### src/rtl/svd_ctrl_pkg.sv
// -----------------------------------------------------------------------------
// svd_ctrl_pkg
// Shared types and constants for the SVD sequencer (svd_ctrl) and its
// rotation-sequence counter block (svd_rot_seq).
//   state_e    : controller FSM states
//   N_PAIR     : column pairs per Jacobi sweep
//   N_WORD     : DRAM depth in vector words
//   CNT_LAST   : terminal value of the data-path pass counter cnt_svd
//   SEL_*      : U/V path select encoding for mux_ctrl_1 / demux_ctrl_1
//   SRC_*      : input-vs-CORDIC select encoding for mux_ctrl_0 / demux_ctrl_0
// -----------------------------------------------------------------------------
package svd_ctrl_pkg;

    localparam int N_PAIR   = 8;
    localparam int N_WORD   = 16;
    localparam int CNT_LAST = 17;

    localparam int PAIR_W   = 3;
    localparam int ADDR_W   = 4;
    localparam int CNT_W    = 5;
    localparam int SWEEP_W  = 4;

    localparam logic SEL_U      = 1'b0;
    localparam logic SEL_V      = 1'b1;
    localparam logic SRC_IN     = 1'b0;
    localparam logic SRC_CORDIC = 1'b1;

    typedef enum logic [2:0] {
        ST_IDLE    = 3'd0,
        ST_INIT_UV = 3'd1,
        ST_LOAD    = 3'd2,
        ST_ROT     = 3'd3,
        ST_DUMP    = 3'd4,
        ST_FIN     = 3'd5
    } state_e;

    // During rotation each (pair, pass) owns one DRAM word: the pair index
    // selects a word pair and the pass bit picks the U-side or V-side word.
    function automatic logic [ADDR_W-1:0] rot_addr(input logic [PAIR_W-1:0] pair,
                                                   input logic              pass);
        return {pair, pass};
    endfunction

endpackage

### src/rtl/svd_rot_seq.sv
// -----------------------------------------------------------------------------
// svd_rot_seq
// Pass / pair / sweep counters for the Jacobi rotation phase.
//   clk, rst_n   : clock, asynchronous active-low reset
//   ce_i         : global stall (0 holds every counter)
//   clear_i      : zero all counters (issued when the load phase completes)
//   run_i        : controller is in the rotation state
//   cnt_svd_i    : data-path pass counter, 0..CNT_LAST
//   pass_o       : 0 = U pass (slot 0), 1 = V pass (slot 1)
//   pair_o       : current column-pair index
//   pass_end_o   : current pass is in its terminal cycle
//   last_pass_o  : current pass is the final pass of the final sweep
// -----------------------------------------------------------------------------
module svd_rot_seq
    import svd_ctrl_pkg::*;
#(
    parameter int N_SWEEP = 6
) (
    input  logic              clk,
    input  logic              rst_n,
    input  logic              ce_i,
    input  logic              clear_i,
    input  logic              run_i,
    input  logic [CNT_W-1:0]  cnt_svd_i,
    output logic              pass_o,
    output logic [PAIR_W-1:0] pair_o,
    output logic              pass_end_o,
    output logic              last_pass_o
);

    logic               pass_q,  pass_d;
    logic [PAIR_W-1:0]  pair_q,  pair_d;
    logic [SWEEP_W-1:0] sweep_q, sweep_d;
    logic               advance;

    // cnt_svd only has meaning while rotating; outside that it is ignored.
    assign pass_end_o  = run_i && (cnt_svd_i == CNT_W'(CNT_LAST));
    assign advance     = ce_i && pass_end_o;
    assign last_pass_o = pass_q
                      && (pair_q  == PAIR_W'(N_PAIR - 1))
                      && (sweep_q == SWEEP_W'(N_SWEEP - 1));

    assign pass_o = pass_q;
    assign pair_o = pair_q;

    // pass toggles every pass; pair advances when the V pass completes;
    // sweep advances when pair wraps from its last value back to 0.
    always_comb begin
        pass_d  = pass_q;
        pair_d  = pair_q;
        sweep_d = sweep_q;
        if (clear_i) begin
            pass_d  = 1'b0;
            pair_d  = '0;
            sweep_d = '0;
        end else if (advance) begin
            pass_d = ~pass_q;
            if (pass_q) begin
                pair_d = pair_q + PAIR_W'(1);
                if (pair_q == PAIR_W'(N_PAIR - 1)) begin
                    sweep_d = sweep_q + SWEEP_W'(1);
                end
            end
        end
    end

    always_ff @(posedge clk or negedge rst_n) begin
        if (!rst_n) begin
            pass_q  <= 1'b0;
            pair_q  <= '0;
            sweep_q <= '0;
        end else if (ce_i) begin
            pass_q  <= pass_d;
            pair_q  <= pair_d;
            sweep_q <= sweep_d;
        end
    end

endmodule

### src/rtl/svd_ctrl.sv
// -----------------------------------------------------------------------------
// svd_ctrl
// Sequencer for the SVD data path. Initialises U and V to identity, loads the
// 16-word matrix A, runs N_SWEEP Jacobi sweeps over N_PAIR column pairs using
// the paired A and UV CORDIC engines, then streams A/U/V out.
//   clk, rst_n            : clock, asynchronous active-low reset
//   start                 : begin a decomposition (sampled in IDLE only)
//   ce_svd                : global stall; 0 freezes all state
//   cnt_svd               : data-path pass counter 0..CNT_LAST
//   in_valid / in_ready   : load-word handshake
//   out_valid / out_ready : output-word handshake
//   ce_cnt                : enable for the data-path pass counter
//   ce_cordic_slot*       : CORDIC slot enables (slot0 = U pass, slot1 = V pass)
//   mux/demux_ctrl_0      : 0 = external input path, 1 = CORDIC path
//   mux/demux_ctrl_1      : 0 = U, 1 = V
//   sel_cordic_rot        : current pair index
//   dram_addr             : shared DRAM word address
//   we_a, we_u, we_v      : DRAM write strobes
//   busy                  : high in any state but IDLE
//   done                  : one-cycle completion pulse
//
// Handshakes: a word moves on a cycle where valid and ready are both high at
// the rising clock edge. in_ready and out_valid are qualified by ce_svd so a
// transfer can only complete on a cycle the controller actually advances; the
// producer (in_valid) and this block (out_valid in DUMP) keep presenting the
// word until it is taken.
// -----------------------------------------------------------------------------
module svd_ctrl
    import svd_ctrl_pkg::*;
#(
    parameter int N_SWEEP = 6
) (
    input  logic       clk,
    input  logic       rst_n,
    input  logic       start,
    input  logic       ce_svd,
    input  logic [4:0] cnt_svd,
    input  logic       in_valid,
    output logic       in_ready,
    input  logic       out_ready,
    output logic       out_valid,
    output logic       ce_cnt,
    output logic       ce_cordic_slot0_A,
    output logic       ce_cordic_slot1_A,
    output logic       ce_cordic_slot0_UV,
    output logic       ce_cordic_slot1_UV,
    output logic       mux_ctrl_0,
    output logic       demux_ctrl_0,
    output logic       mux_ctrl_1,
    output logic       demux_ctrl_1,
    output logic [2:0] sel_cordic_rot,
    output logic [3:0] dram_addr,
    output logic       we_a,
    output logic       we_u,
    output logic       we_v,
    output logic       busy,
    output logic       done
);

    state_e              state_q, state_d;
    logic [ADDR_W-1:0]   addr_q,  addr_d;

    logic                load_last;
    logic                pass;
    logic [PAIR_W-1:0]   pair;
    logic                pass_end;
    logic                last_pass;
    logic                addr_last;

    assign addr_last = (addr_q == ADDR_W'(N_WORD - 1));

    svd_rot_seq #(
        .N_SWEEP (N_SWEEP)
    ) u_rot_seq (
        .clk         (clk),
        .rst_n       (rst_n),
        .ce_i        (ce_svd),
        .clear_i     (load_last),
        .run_i       (state_q == ST_ROT),
        .cnt_svd_i   (cnt_svd),
        .pass_o      (pass),
        .pair_o      (pair),
        .pass_end_o  (pass_end),
        .last_pass_o (last_pass)
    );

    // Next state and output decode. Every output is a function of the
    // registered state, so a stall (ce_svd=0) holds them; only the write
    // strobes, done and the handshake qualifiers see ce_svd directly.
    always_comb begin
        state_d            = state_q;
        addr_d             = addr_q;
        load_last          = 1'b0;
        in_ready           = 1'b0;
        out_valid          = 1'b0;
        ce_cnt             = 1'b0;
        ce_cordic_slot0_A  = 1'b0;
        ce_cordic_slot1_A  = 1'b0;
        ce_cordic_slot0_UV = 1'b0;
        ce_cordic_slot1_UV = 1'b0;
        mux_ctrl_0         = SRC_IN;
        demux_ctrl_0       = SRC_IN;
        mux_ctrl_1         = SEL_U;
        demux_ctrl_1       = SEL_U;
        sel_cordic_rot     = '0;
        dram_addr          = '0;
        we_a               = 1'b0;
        we_u               = 1'b0;
        we_v               = 1'b0;
        busy               = (state_q != ST_IDLE);
        done               = 1'b0;

        unique case (state_q)
            ST_IDLE: begin
                if (start) begin
                    state_d = ST_INIT_UV;
                    addr_d  = '0;
                end
            end

            // Identity rows come from the data path; this block only
            // sequences the addresses and strobes.
            ST_INIT_UV: begin
                mux_ctrl_0 = SRC_IN;
                dram_addr  = addr_q;
                we_u       = ce_svd;
                we_v       = ce_svd;
                addr_d     = addr_q + ADDR_W'(1);
                if (addr_last) begin
                    state_d = ST_LOAD;
                end
            end

            ST_LOAD: begin
                mux_ctrl_0 = SRC_IN;
                in_ready   = ce_svd;
                dram_addr  = addr_q;
                if (in_valid && ce_svd) begin
                    we_a   = 1'b1;
                    addr_d = addr_q + ADDR_W'(1);
                    if (addr_last) begin
                        load_last = 1'b1;
                        state_d   = ST_ROT;
                    end
                end
            end

            // Each pass runs the full 0..CNT_LAST counter sweep; the result
            // is written back only in the terminal cycle of the pass.
            ST_ROT: begin
                ce_cnt             = 1'b1;
                mux_ctrl_0         = SRC_CORDIC;
                demux_ctrl_0       = SRC_CORDIC;
                mux_ctrl_1         = pass ? SEL_V : SEL_U;
                demux_ctrl_1       = pass ? SEL_V : SEL_U;
                ce_cordic_slot0_A  = ~pass;
                ce_cordic_slot0_UV = ~pass;
                ce_cordic_slot1_A  = pass;
                ce_cordic_slot1_UV = pass;
                sel_cordic_rot     = pair;
                dram_addr          = rot_addr(pair, pass);
                if (pass_end && ce_svd) begin
                    we_a = 1'b1;
                    we_u = ~pass;
                    we_v = pass;
                    if (last_pass) begin
                        state_d = ST_DUMP;
                        addr_d  = '0;
                    end
                end
            end

            ST_DUMP: begin
                demux_ctrl_0 = SRC_IN;
                out_valid    = ce_svd;
                dram_addr    = addr_q;
                if (out_ready && ce_svd) begin
                    addr_d = addr_q + ADDR_W'(1);
                    if (addr_last) begin
                        state_d = ST_FIN;
                    end
                end
            end

            ST_FIN: begin
                done    = ce_svd;
                state_d = ST_IDLE;
            end

            default: begin
                state_d = ST_IDLE;
            end
        endcase
    end

    always_ff @(posedge clk or negedge rst_n) begin
        if (!rst_n) begin
            state_q <= ST_IDLE;
            addr_q  <= '0;
        end else if (ce_svd) begin
            state_q <= state_d;
            addr_q  <= addr_d;
        end
    end

endmodule

### config.mk
export PLATFORM = asap7
export DESIGN_NAME = svd_ctrl
export DESIGN_NICKNAME = d
export VERILOG_FILES = /design/src/rtl/svd_ctrl_pkg.sv /design/src/rtl/svd_rot_seq.sv /design/src/rtl/svd_ctrl.sv
export SDC_FILE = /design/constraint.sdc
export NUM_CORES = 1
export LEC_CHECK = 0
export ABC_AREA = 1
export BUFFER_PORTS_ARGS = -buffer_cell BUFx2_ASAP7_75t_R
export CORE_MARGIN = 1
export CORE_UTILIZATION = 50
export CORNER = TC
export CTS_BUF_LIST = BUFx8_ASAP7_75t_R
export DETAILED_ROUTE_END_ITERATION = 16
export PLACE_DENSITY = 0.73
export SLEW_MARGIN = 0
export SYNTH_ARGS = -nofsm -noshare
export SYNTH_HDL_FRONTEND = slang
export SYNTH_SLANG_ARGS = --single-unit
### constraint.sdc
# times in ps, capacitances in fF
create_clock -name clk -period 320 [get_ports clk]
set_clock_uncertainty 5 [all_clocks]
set_input_delay 64 -clock clk [delete_from_list [all_inputs] [get_ports clk]]
set_output_delay 64 -clock clk [all_outputs]
set_load 1 [all_outputs]
==> results.toml, run 1 <==
[min_path]
hold_path_class = "in2async"

[global_routing]
grt_pass1_vias = 1576
grt_overflow_total = 0
grt_start_max_net_pins = 16
grt_pass1_wl_microns = 676
track_usage = 0.0706

[drt]
vias = 1647
wl_per_cell_microns = 1.38
drt_iter0_markers = 20
totalWireLength_microns = 406
ant_nets = 0
drcViolationCount = 0
post_drt_via_cell_ratio = 5.58
first_pass_iters = 2

[critical_path]
rr_startpoint = "state_q[1]$_DFFE_PN0P_"
slowest_delay_ps = 72
reg2reg_to = "u_rot_seq.pair_o[1]$_DFFE_PN0P_"
cp_max_fo = 4
cp.required_ps = 251
crit_path_top_delay_cell = "DFFASRHQNx1"
critPathCaptureType = "output pin"
r2r_slack_ps = 23
crit_arrival_ps = 256
r2r_cells = 9
path_cells = "BUFx3 -> NAND3x2 -> BUFx6f -> NOR2x1 -> AO21x1 -> BUFx2"
crit_type = "reg2out"
start_kind = "flop"

[finish]
nNetsFinal = 259
areaGrowthSynthToFinish_pct = 29.8
layout.cells.non_filler = 295
fill_cells = 257
fin_util = 0.664
n_antenna_cell = 0
layout-drive-gt1-share = 0.332

[power]
switching_share = 0.485
p_switching_mw = 0.194
clkPwrFrac = 0.139
p_comb_frac = 0.683
p_leak_nw = 23.7
p_per_area_nw_per_um2 = 14200
irDropWorstVdd_v = 0.00296
power_frac_seq = 0.178
p_int_mw = 0.206

[timing]
worst_slack_ps = -4.66
hold_slack_ps = 19.5
min_period_over_period = 1.01
fmax_ghz = 3.08
slew_violations = 0
layout_min_cycle_time_ps = 325
max-slew-margin-rel = 0.781
rsz0062_at_grt = "yes"
hold_viol_final = 0
worst_pin_slew_ps = 70.2
finalSetupViolations = 3

[clock_network]
cts_max_path_buffers = 2
cts-htree-levels = 1
clkTransAtPathRegs_ps = 15
clock_sinks = 15
cts_root_buffer = "BUFx8"
clk_latency_ps = 44
cts_tree = "built"
numCtsBuffers = 3
cts_hold_buf = 0

[logic_synthesis]
postSynthCellCount = 186
ys_ff_latch = 15
syn_avg_cell_area_sq_um = 0.116
synth_seq_area_share = 0.263
yosys_warnings = 1
syn_area_sq_um = 21.7
netlist-cell-type-count = 23

[outcome]
outcome = "complete, but fails checks"
violations = "setup timing"

[floorplan]
row_count = 24
core_sq_um = 42.3
num_io_pins = 34
start_util = 0.511
die_y_microns = 8.58
die_w_microns = 8.58
dieArea_sq_um = 73.6

[placement]
hpwlAfterDp_microns = 335
placedCellCount = 278
place_ws_ps = 4.56
numPortBuffers = 33
gp_congestion = 0.513

[job]
drv_cap = 0
stage by stage:
step           setup TNS (ps)  instance area, sq um  total power, mW
2_1_floorplan               0                  22.3            0.259
3_3_place_gp                0                  25.9            0.305
3_5_place_dp                0                  25.9            0.305
4_1_cts                 -18.2                  27.8            0.396
5_1_grt                 -64.5                  28.1            0.417
6_report                -13.1                  28.1            0.400
synth_stat cells:
library cell	number	area share
AND2x2	5	0.020
AND3x1	4	0.016
AND4x1	4	0.019
AO21x1	7	0.028
AOI21x1	8	0.043
BUFx2	7	0.024
BUFx6f	2	0.013
DFFASRHQNx1	15	0.26
INVx1	26	0.053
INVx2	4	0.011
INVx3	1	0.0034
INVx4	1	0.0040
NAND2x1	29	0.12
NAND3x1	10	0.074
NAND3x2	1	0.013
NOR2x1	33	0.13
NOR2x2	2	0.013
OAI21x1	16	0.086
OAI22x1	1	0.0067
OR3x1	3	0.012
TIEHIx1	1	0.0020
XNOR2x2	3	0.022
XOR2x2	3	0.022
layer usage:
layer,global-route usage,wire (microns),up-vias
M5,0.0293,22,0
M4,0.0121,20,36
M3,0.158,227,65
M7,0,0,-
M2,0.140,135,867
M1,-,-,679
M6,0,0,0
power by group through the flow:
stage	Combinational (mW)	Clock, mW	Sequential, mW
floorplan	0.184	0	0.0756
global placement	0.228	0	0.0775
detailed placement	0.228	0	0.0776
CTS	0.268	0.0565	0.0715
global route	0.286	0.0581	0.0724
finish	0.273	0.0556	0.0713
flip-flops by register name, summed over array words and instances, names as in the netlist:
signal             count
addr_q                 4
u_rot_seq.sweep_q      4
state_q                3
u_rot_seq.pair_o       3
u_rot_seq.pass_o       1
critical path: cells and delay by family (launching register included):
family / cells / cell delay [ps]
AO/OA/AOI/OAI: 1 / 25
buffers and inverters: 3 / 76
flip-flops: 1 / 72
AND/OR/NAND/NOR: 2 / 36
cells by family (layout without fill, tap and decap cells):
kind of cell           after synthesis  after routing  share of synthesized area
other                                1             15                    0.00202
XOR/XNOR                             6              6                     0.0444
AO/OA/AOI/OAI                       32             32                      0.164
AND/OR/NAND/NOR                     91             91                      0.419
buffers and inverters               41             88                      0.108
flip-flops                          15             15                      0.263
timing repair:
item                       4_1_cts  5_1_grt
pin swaps                        3        2
setup buffers                   11        2
setup endpoints to repair       10        7
resized for setup                7        4
cell type report:
class,instances,area (sq um),area share
Clock buffer,3,0.525,0.0187
Tie cell,15,0.656,0.0233
Inverter,32,1.57,0.0560
Timing Repair Buffer,52,4.33,0.154
Sequential cell,15,5.69,0.202
Clock inverter,1,0.0875,0.00311
Multi-Input combinational cell,129,13.9,0.493
Tap cell,48,1.40,0.0498
placed cells by master (no fill, tap or decap), drive strengths merged, types with 4 or more instances in the layout:
| master | count |
|---|---|
| AND4 | 4 |
| AO21 | 7 |
| NOR2 | 35 |
| INV | 33 |
| NAND2 | 29 |
| AOI21 | 8 |
| AND3 | 4 |
| NAND3 | 11 |
| OAI21 | 16 |
| TIEHI | 15 |
| AND2 | 5 |
| BUF | 55 |
| DFFASRHQN | 15 |
how the worst max path moves through the flow:
| stage | from | endpoint | slack [ps] | depth (start not counted) |
|---|---|---|---|---|
| 2_1_floorplan | state_q[1]$_DFFE_PN0P_ | dram_addr[0] | 3 | 6 |
| 3_3_place_gp | state_q[1]$_DFFE_PN0P_ | u_rot_seq.pair_o[1]$_DFFE_PN0P_ | 10 | 8 |
| 3_5_place_dp | state_q[1]$_DFFE_PN0P_ | u_rot_seq.pair_o[1]$_DFFE_PN0P_ | 5 | 8 |
| 4_1_cts | state_q[2]$_DFFE_PN0P_ | dram_addr[1] | -6 | 6 |
| 5_1_grt | state_q[2]$_DFFE_PN0P_ | dram_addr[1] | -14 | 6 |
| 6_report | state_q[2]$_DFFE_PN0P_ | dram_addr[1] | -5 | 6 |
No activity file was read; power rests on OpenSTA's default activity.
==> inputs of run 2 (changes only) <==
clock period = 310 ps   (was 320 ps; I/O delays follow)
==> run 2 against run 1 <==
  * Non-clock buffer count grew 2
  * First-iteration DRC count fell by 80%
  * Critical path depth increased by 1
  * Hold slack got worse by 0.85 ps
  * Final cell count is 0.68% higher
  * The run still ends with setup timing unresolved
  * Global-route usage is essentially flat
  * Clock-buffer cell count stayed put
  * Clock power fell by 3%
  * Sequential power up 1%
  * Wire length shrank 1.2%
  * Utilization grew 1.3 points
==> results.toml, run 2 (synthesis gave the netlist of run 1 again) <==
[clock_network]
cts_tree = "built"
clock_sinks = 15
cts-htree-levels = 1
cts_max_path_buffers = 2
clk_latency_ps = 44
numCtsBuffers = 3
cts_root_buffer = "BUFx8"
cts_hold_buf = 0
clkTransAtPathRegs_ps = 13

[critical_path]
crit_arrival_ps = 254
reg2reg_to = "u_rot_seq.pair_o[1]$_DFFE_PN0P_"
cp_max_fo = 5
rr_startpoint = "state_q[1]$_DFFE_PN0P_"
critPathCaptureType = "output pin"
cp.required_ps = 243
r2r_cells = 9
crit_type = "reg2out"
r2r_slack_ps = 15
start_kind = "flop"

[timing]
fmax_ghz = 3.11
min_period_over_period = 1.04
finalSetupViolations = 6
finalSetupTns_ps = -44.2
slew_violations = 0
layout_min_cycle_time_ps = 321
hold_viol_final = 0
rsz0062_at_grt = "yes"
max-slew-margin-rel = 0.790
worst_slack_ps = -11.2
hold_slack_ps = 18.6
worst_pin_slew_ps = 67.1

[power]
irDropWorstVdd_v = 0.00397
p_leak_nw = 24.5
power_mw = 0.428
p_comb_frac = 0.705
p_switching_mw = 0.205
switching_share = 0.478
p_int_mw = 0.224
power_frac_seq = 0.169
clkPwrFrac = 0.126
p_per_area_nw_per_um2 = 14900

[finish]
layout-drive-gt1-share = 0.345
final_cell_mix = "30 x NOR2x1, 28 x NAND2x1, 27 x BUFx2"
n_antenna_cell = 0
areaGrowthSynthToFinish_pct = 32.5
final_common_cell = "NOR2x1"
nNetsFinal = 261
reg.largest.list = "addr_q: 4 flops, u_rot_seq.sweep_q: 4 flops"

[floorplan]
dieArea_sq_um = 73.6
row_count = 24
start_util = 0.511
die_y_microns = 8.58
num_io_pins = 34
core_sq_um = 42.3
die_w_microns = 8.58

[global_routing]
grt_pass1_vias = 1699
track_usage = 0.0706
grt_start_max_net_pins = 16
grt_overflow_total = 0
grt_pass1_wl_microns = 699

[drt]
wl_m2_microns = 139
m4WireLength_microns = 19
first_pass_iters = 2
vias = 1679
drcViolationCount = 0
wl_m3_microns = 222
wl_per_cell_microns = 1.35
drt_iter0_markers = 4
totalWireLength_microns = 401
ant_nets = 0
post_drt_via_cell_ratio = 5.65

[job]
drv_cap = 0

[min_path]
hold_path_class = "in2async"

[placement]
numPortBuffers = 33
hpwlAfterDp_microns = 337
gp_congestion = 0.495
place_ws_ps = 8.26

[outcome]
violations = "setup timing"
outcome = "complete, but fails checks"
run 2: changes by cell type in the layout (fill, tap and decap cells not counted), moves of 2 or more:
cell    before  now
INVx4        2    0
BUFx3       17   22
NOR2x1      32   30
NOR2x2       3    5
INVx6        0    2
BUFx2       31   27
run 2: final cells by class:
cell class / count / area (sq um)
timing repair buffer: 54 / 4.62
sequential: 15 / 5.69
tap: 48 / 1.40
clock inverter: 1 / 0.0583
inverter: 32 / 1.63
fill: 253 / 13.7
clock buffer: 3 / 0.525
tie: 15 / 0.656
multi-input combinational: 129 / 14.1
run 2: what timing repair did:
action                                  CTS  global route
setup buffers                            10             2
pin swaps                                 4             0
endpoints found under the setup margin   12            10
resized for setup                        20             4
run 2: through the flow:
stage	cell area (sq um)	std cells	util
after detailed placement	26.3	281	0.622
after global routing	28.7	297	0.677
final	28.7	297	0.677
after global placement	26.3	281	0.622
after CTS	28.4	295	0.671
after floorplan	22.5	200	-
run 2: worst max-delay path: stages, from the launching register on:
cell and delay (ps):
DFFASRHQNx1 58, BUFx6f 26, INVx6 11, NAND3x2 28, BUFx6f 29, NOR2x2 11
AO21x1 25, BUFx3 18
run 2: power groups by stage:
| stage | registers [mW] | clock network, mW | logic (mW) |
|---|---|---|---|
| floorplan | 0.0812 | 0 | 0.192 |
| global placement | 0.0723 | 0 | 0.255 |
| detailed placement | 0.0725 | 0 | 0.255 |
| CTS | 0.0724 | 0.0542 | 0.297 |
| global route | 0.0733 | 0.0559 | 0.317 |
| finish | 0.0723 | 0.0540 | 0.302 |
run 2: how the worst max path moves through the flow:
| stage | start | to | slack (ps) | cells after the start |
|---|---|---|---|---|
| finish | state_q[0]$_DFFE_PN0P_ | dram_addr[1] | -11 | 7 |
| global route | state_q[2]$_DFFE_PN0P_ | dram_addr[1] | -19 | 7 |
| CTS | state_q[0]$_DFFE_PN0P_ | dram_addr[1] | -11 | 7 |
| detailed placement | state_q[1]$_DFFE_PN0P_ | u_rot_seq.pair_o[1]$_DFFE_PN0P_ | 8 | 9 |
| global placement | state_q[1]$_DFFE_PN0P_ | u_rot_seq.pair_o[1]$_DFFE_PN0P_ | 12 | 9 |
| floorplan | state_q[1]$_DFFE_PN0P_ | dram_addr[0] | 3 | 6 |
run 2: metal layers:
metal / part of all wire / track usage
M2: 0.35 / 0.139
M3: 0.55 / 0.159
M4: 0.047 / 0.0192
M5: 0.050 / 0.0213
M6: 0 / 0
M7: 0 / 0
==> inputs of run 3 (changes only) <==
CELL_PAD_IN_SITES_DETAIL_PLACEMENT = 1   (was unset)
CELL_PAD_IN_SITES_GLOBAL_PLACEMENT = 1   (was unset)
CORE_UTILIZATION = 44   (was 50)
HOLD_SLACK_MARGIN = 15.0   (was unset)
PLACE_DENSITY = 0.82   (was 0.73)
==> run 3 against run 2 <==
  * The flow still finishes with violations (setup timing)
  * Sequential power increased by 0.6%
  * Highest routed layer unchanged
  * Global-route usage increased by 0.75 points
  * Utilization decreased by 5.9 points
  * Register-to-register slack improved by 6 ps
==> results.toml, run 3 (synthesis gave the netlist of run 1 again) <==
[global_routing]
grtUsagem2 = 0.167
grt.busiest_layer = "M2"
grt_overflow_total = 0
grt_use_m4 = 0.0286
grt_pass1_vias = 1698
grt_pass1_wl_microns = 791
groute.layer.m3.usage = 0.164
grt_start_max_net_pins = 16
track_usage = 0.0782

[drt]
post_drt_via_cell_ratio = 5.63
wl_m2_microns = 195
m4WireLength_microns = 42
drcViolationCount = 0
ant_nets = 0
wl_per_cell_microns = 1.65
first_pass_iters = 3
drt_iter0_markers = 21
totalWireLength_microns = 497
wl_m3_microns = 243
vias = 1699

[timing]
worst_slack_ps = -12.6
finalSetupViolations = 7
layout_min_cycle_time_ps = 323
fmax_ghz = 3.10
min_period_over_period = 1.04
rsz0062_at_grt = "yes"
max-slew-margin-rel = 0.773
hold_viol_final = 0
slew_violations = 0
worst_pin_slew_ps = 72.6

[min_path]
hold_path_class = "in2async"

[finish]
n_antenna_cell = 0
reg.largest.list = "addr_q: 4 flops, u_rot_seq.sweep_q: 4 flops"
fin_util = 0.618
nNetsFinal = 264
final_common_cell = "NOR2x1"
layout.cells.non_filler = 302
final_cell_mix = "30 x NOR2x1, 28 x NAND2x1, 27 x BUFx3"
areaGrowthSynthToFinish_pct = 34.3
layout-drive-gt1-share = 0.357

[critical_path]
start_kind = "flop"
critPathCaptureType = "output pin"
crit_arrival_ps = 256
cp.required_ps = 243
crit_type = "reg2out"
cp_max_fo = 4

[placement]
place_ws_ps = 8.25
numPortBuffers = 33
placedCellCount = 283
hpwlAfterDp_microns = 387
gp_congestion = 0.524

[clock_network]
numCtsBuffers = 3
clkTransAtPathRegs_ps = 15
clock_sinks = 15
cts_tree = "built"
cts-htree-levels = 1
cts_max_path_buffers = 2
cts_root_buffer = "BUFx8"
cts_hold_buf = 0
clk_latency_ps = 44

[outcome]
outcome = "complete, but fails checks"
violations = "setup timing"

[power]
p_leak_nw = 24.8
irDropWorstVdd_v = 0.00309
p_per_area_nw_per_um2 = 15300

[floorplan]
dieArea_sq_um = 81.3
num_io_pins = 34
core_sq_um = 47.0
start_util = 0.460
row_count = 25
die_y_microns = 9.01
die_w_microns = 9.01

[job]
drv_cap = 0
[run 3: timing repair]
action	in CTS	in global routing
setup buffers	10	5
setup endpoints to repair	15	10
resized for setup	14	9
pin swaps	5	3
[run 3: critical path, cell delays in order, from the launching register on]
cell and delay [ps]:
DFFASRHQNx1 72, BUFx3 35, NAND2x2 16, OAI21x1 14, NOR2x1 19, INVx2 13
AO21x1 23, BUFx3 18
[run 3: final timing paths]
path / slack [ps] / end / cells after the start / from
max: -13 / dram_addr[2] / 7 / state_q[1]$_DFFE_PN0P_
min: 19 / addr_q[1]$_DFFE_PN0P_ / 1 / rst_n
max reg2reg: 21 / u_rot_seq.pair_o[2]$_DFFE_PN0P_ / 9 / state_q[1]$_DFFE_PN0P_
min reg2reg: 64 / u_rot_seq.pair_o[2]$_DFFE_PN0P_ / 1 / u_rot_seq.pair_o[2]$_DFFE_PN0P_
max in group asynchronous: 263 / u_rot_seq.sweep_q[1]$_DFFE_PN0P_ / 1 / rst_n
min in group clk: 64 / u_rot_seq.pair_o[2]$_DFFE_PN0P_ / 1 / u_rot_seq.pair_o[2]$_DFFE_PN0P_
[run 3: area by class of cell]
cell class | count | area, sq um
clock buffers | 3 | 0.525
repair buffers | 57 | 4.84
inverters | 32 | 1.62
fillers | 372 | 17.9
multi-input cells | 129 | 14.2
flip-flops and latches | 15 | 5.69
clock inverters | 1 | 0.0875
well taps | 50 | 1.46
tie cells | 15 | 0.656
[run 3: routing by layer]
| layer | share of wire | vias up |
|---|---|---|
| M5 | 0.030 | 0 |
| M6 | 0 | 0 |
| M3 | 0.49 | 68 |
| M2 | 0.39 | 928 |
| M7 | 0 | - |
| M1 | - | 689 |
| M4 | 0.085 | 14 |
[run 3: where the power goes]
part	internal (mW)	switching, mW
sequential	0.0597	0.0129
combinational	0.135	0.180
clock	0.0345	0.0231
[run 3: through the flow]
step	instance area [sq um]	TNS, ps	power [mW]	hold WS (ps)
final	29.1	-71.1	0.446	19.1
after global placement	26.4	0	0.328	60.7
after CTS	28.3	-77.4	0.423	19.5
after global routing	29.1	-124	0.464	20.2
after detailed placement	26.4	0	0.331	61.9
after floorplan	22.5	0	0.273	35.8
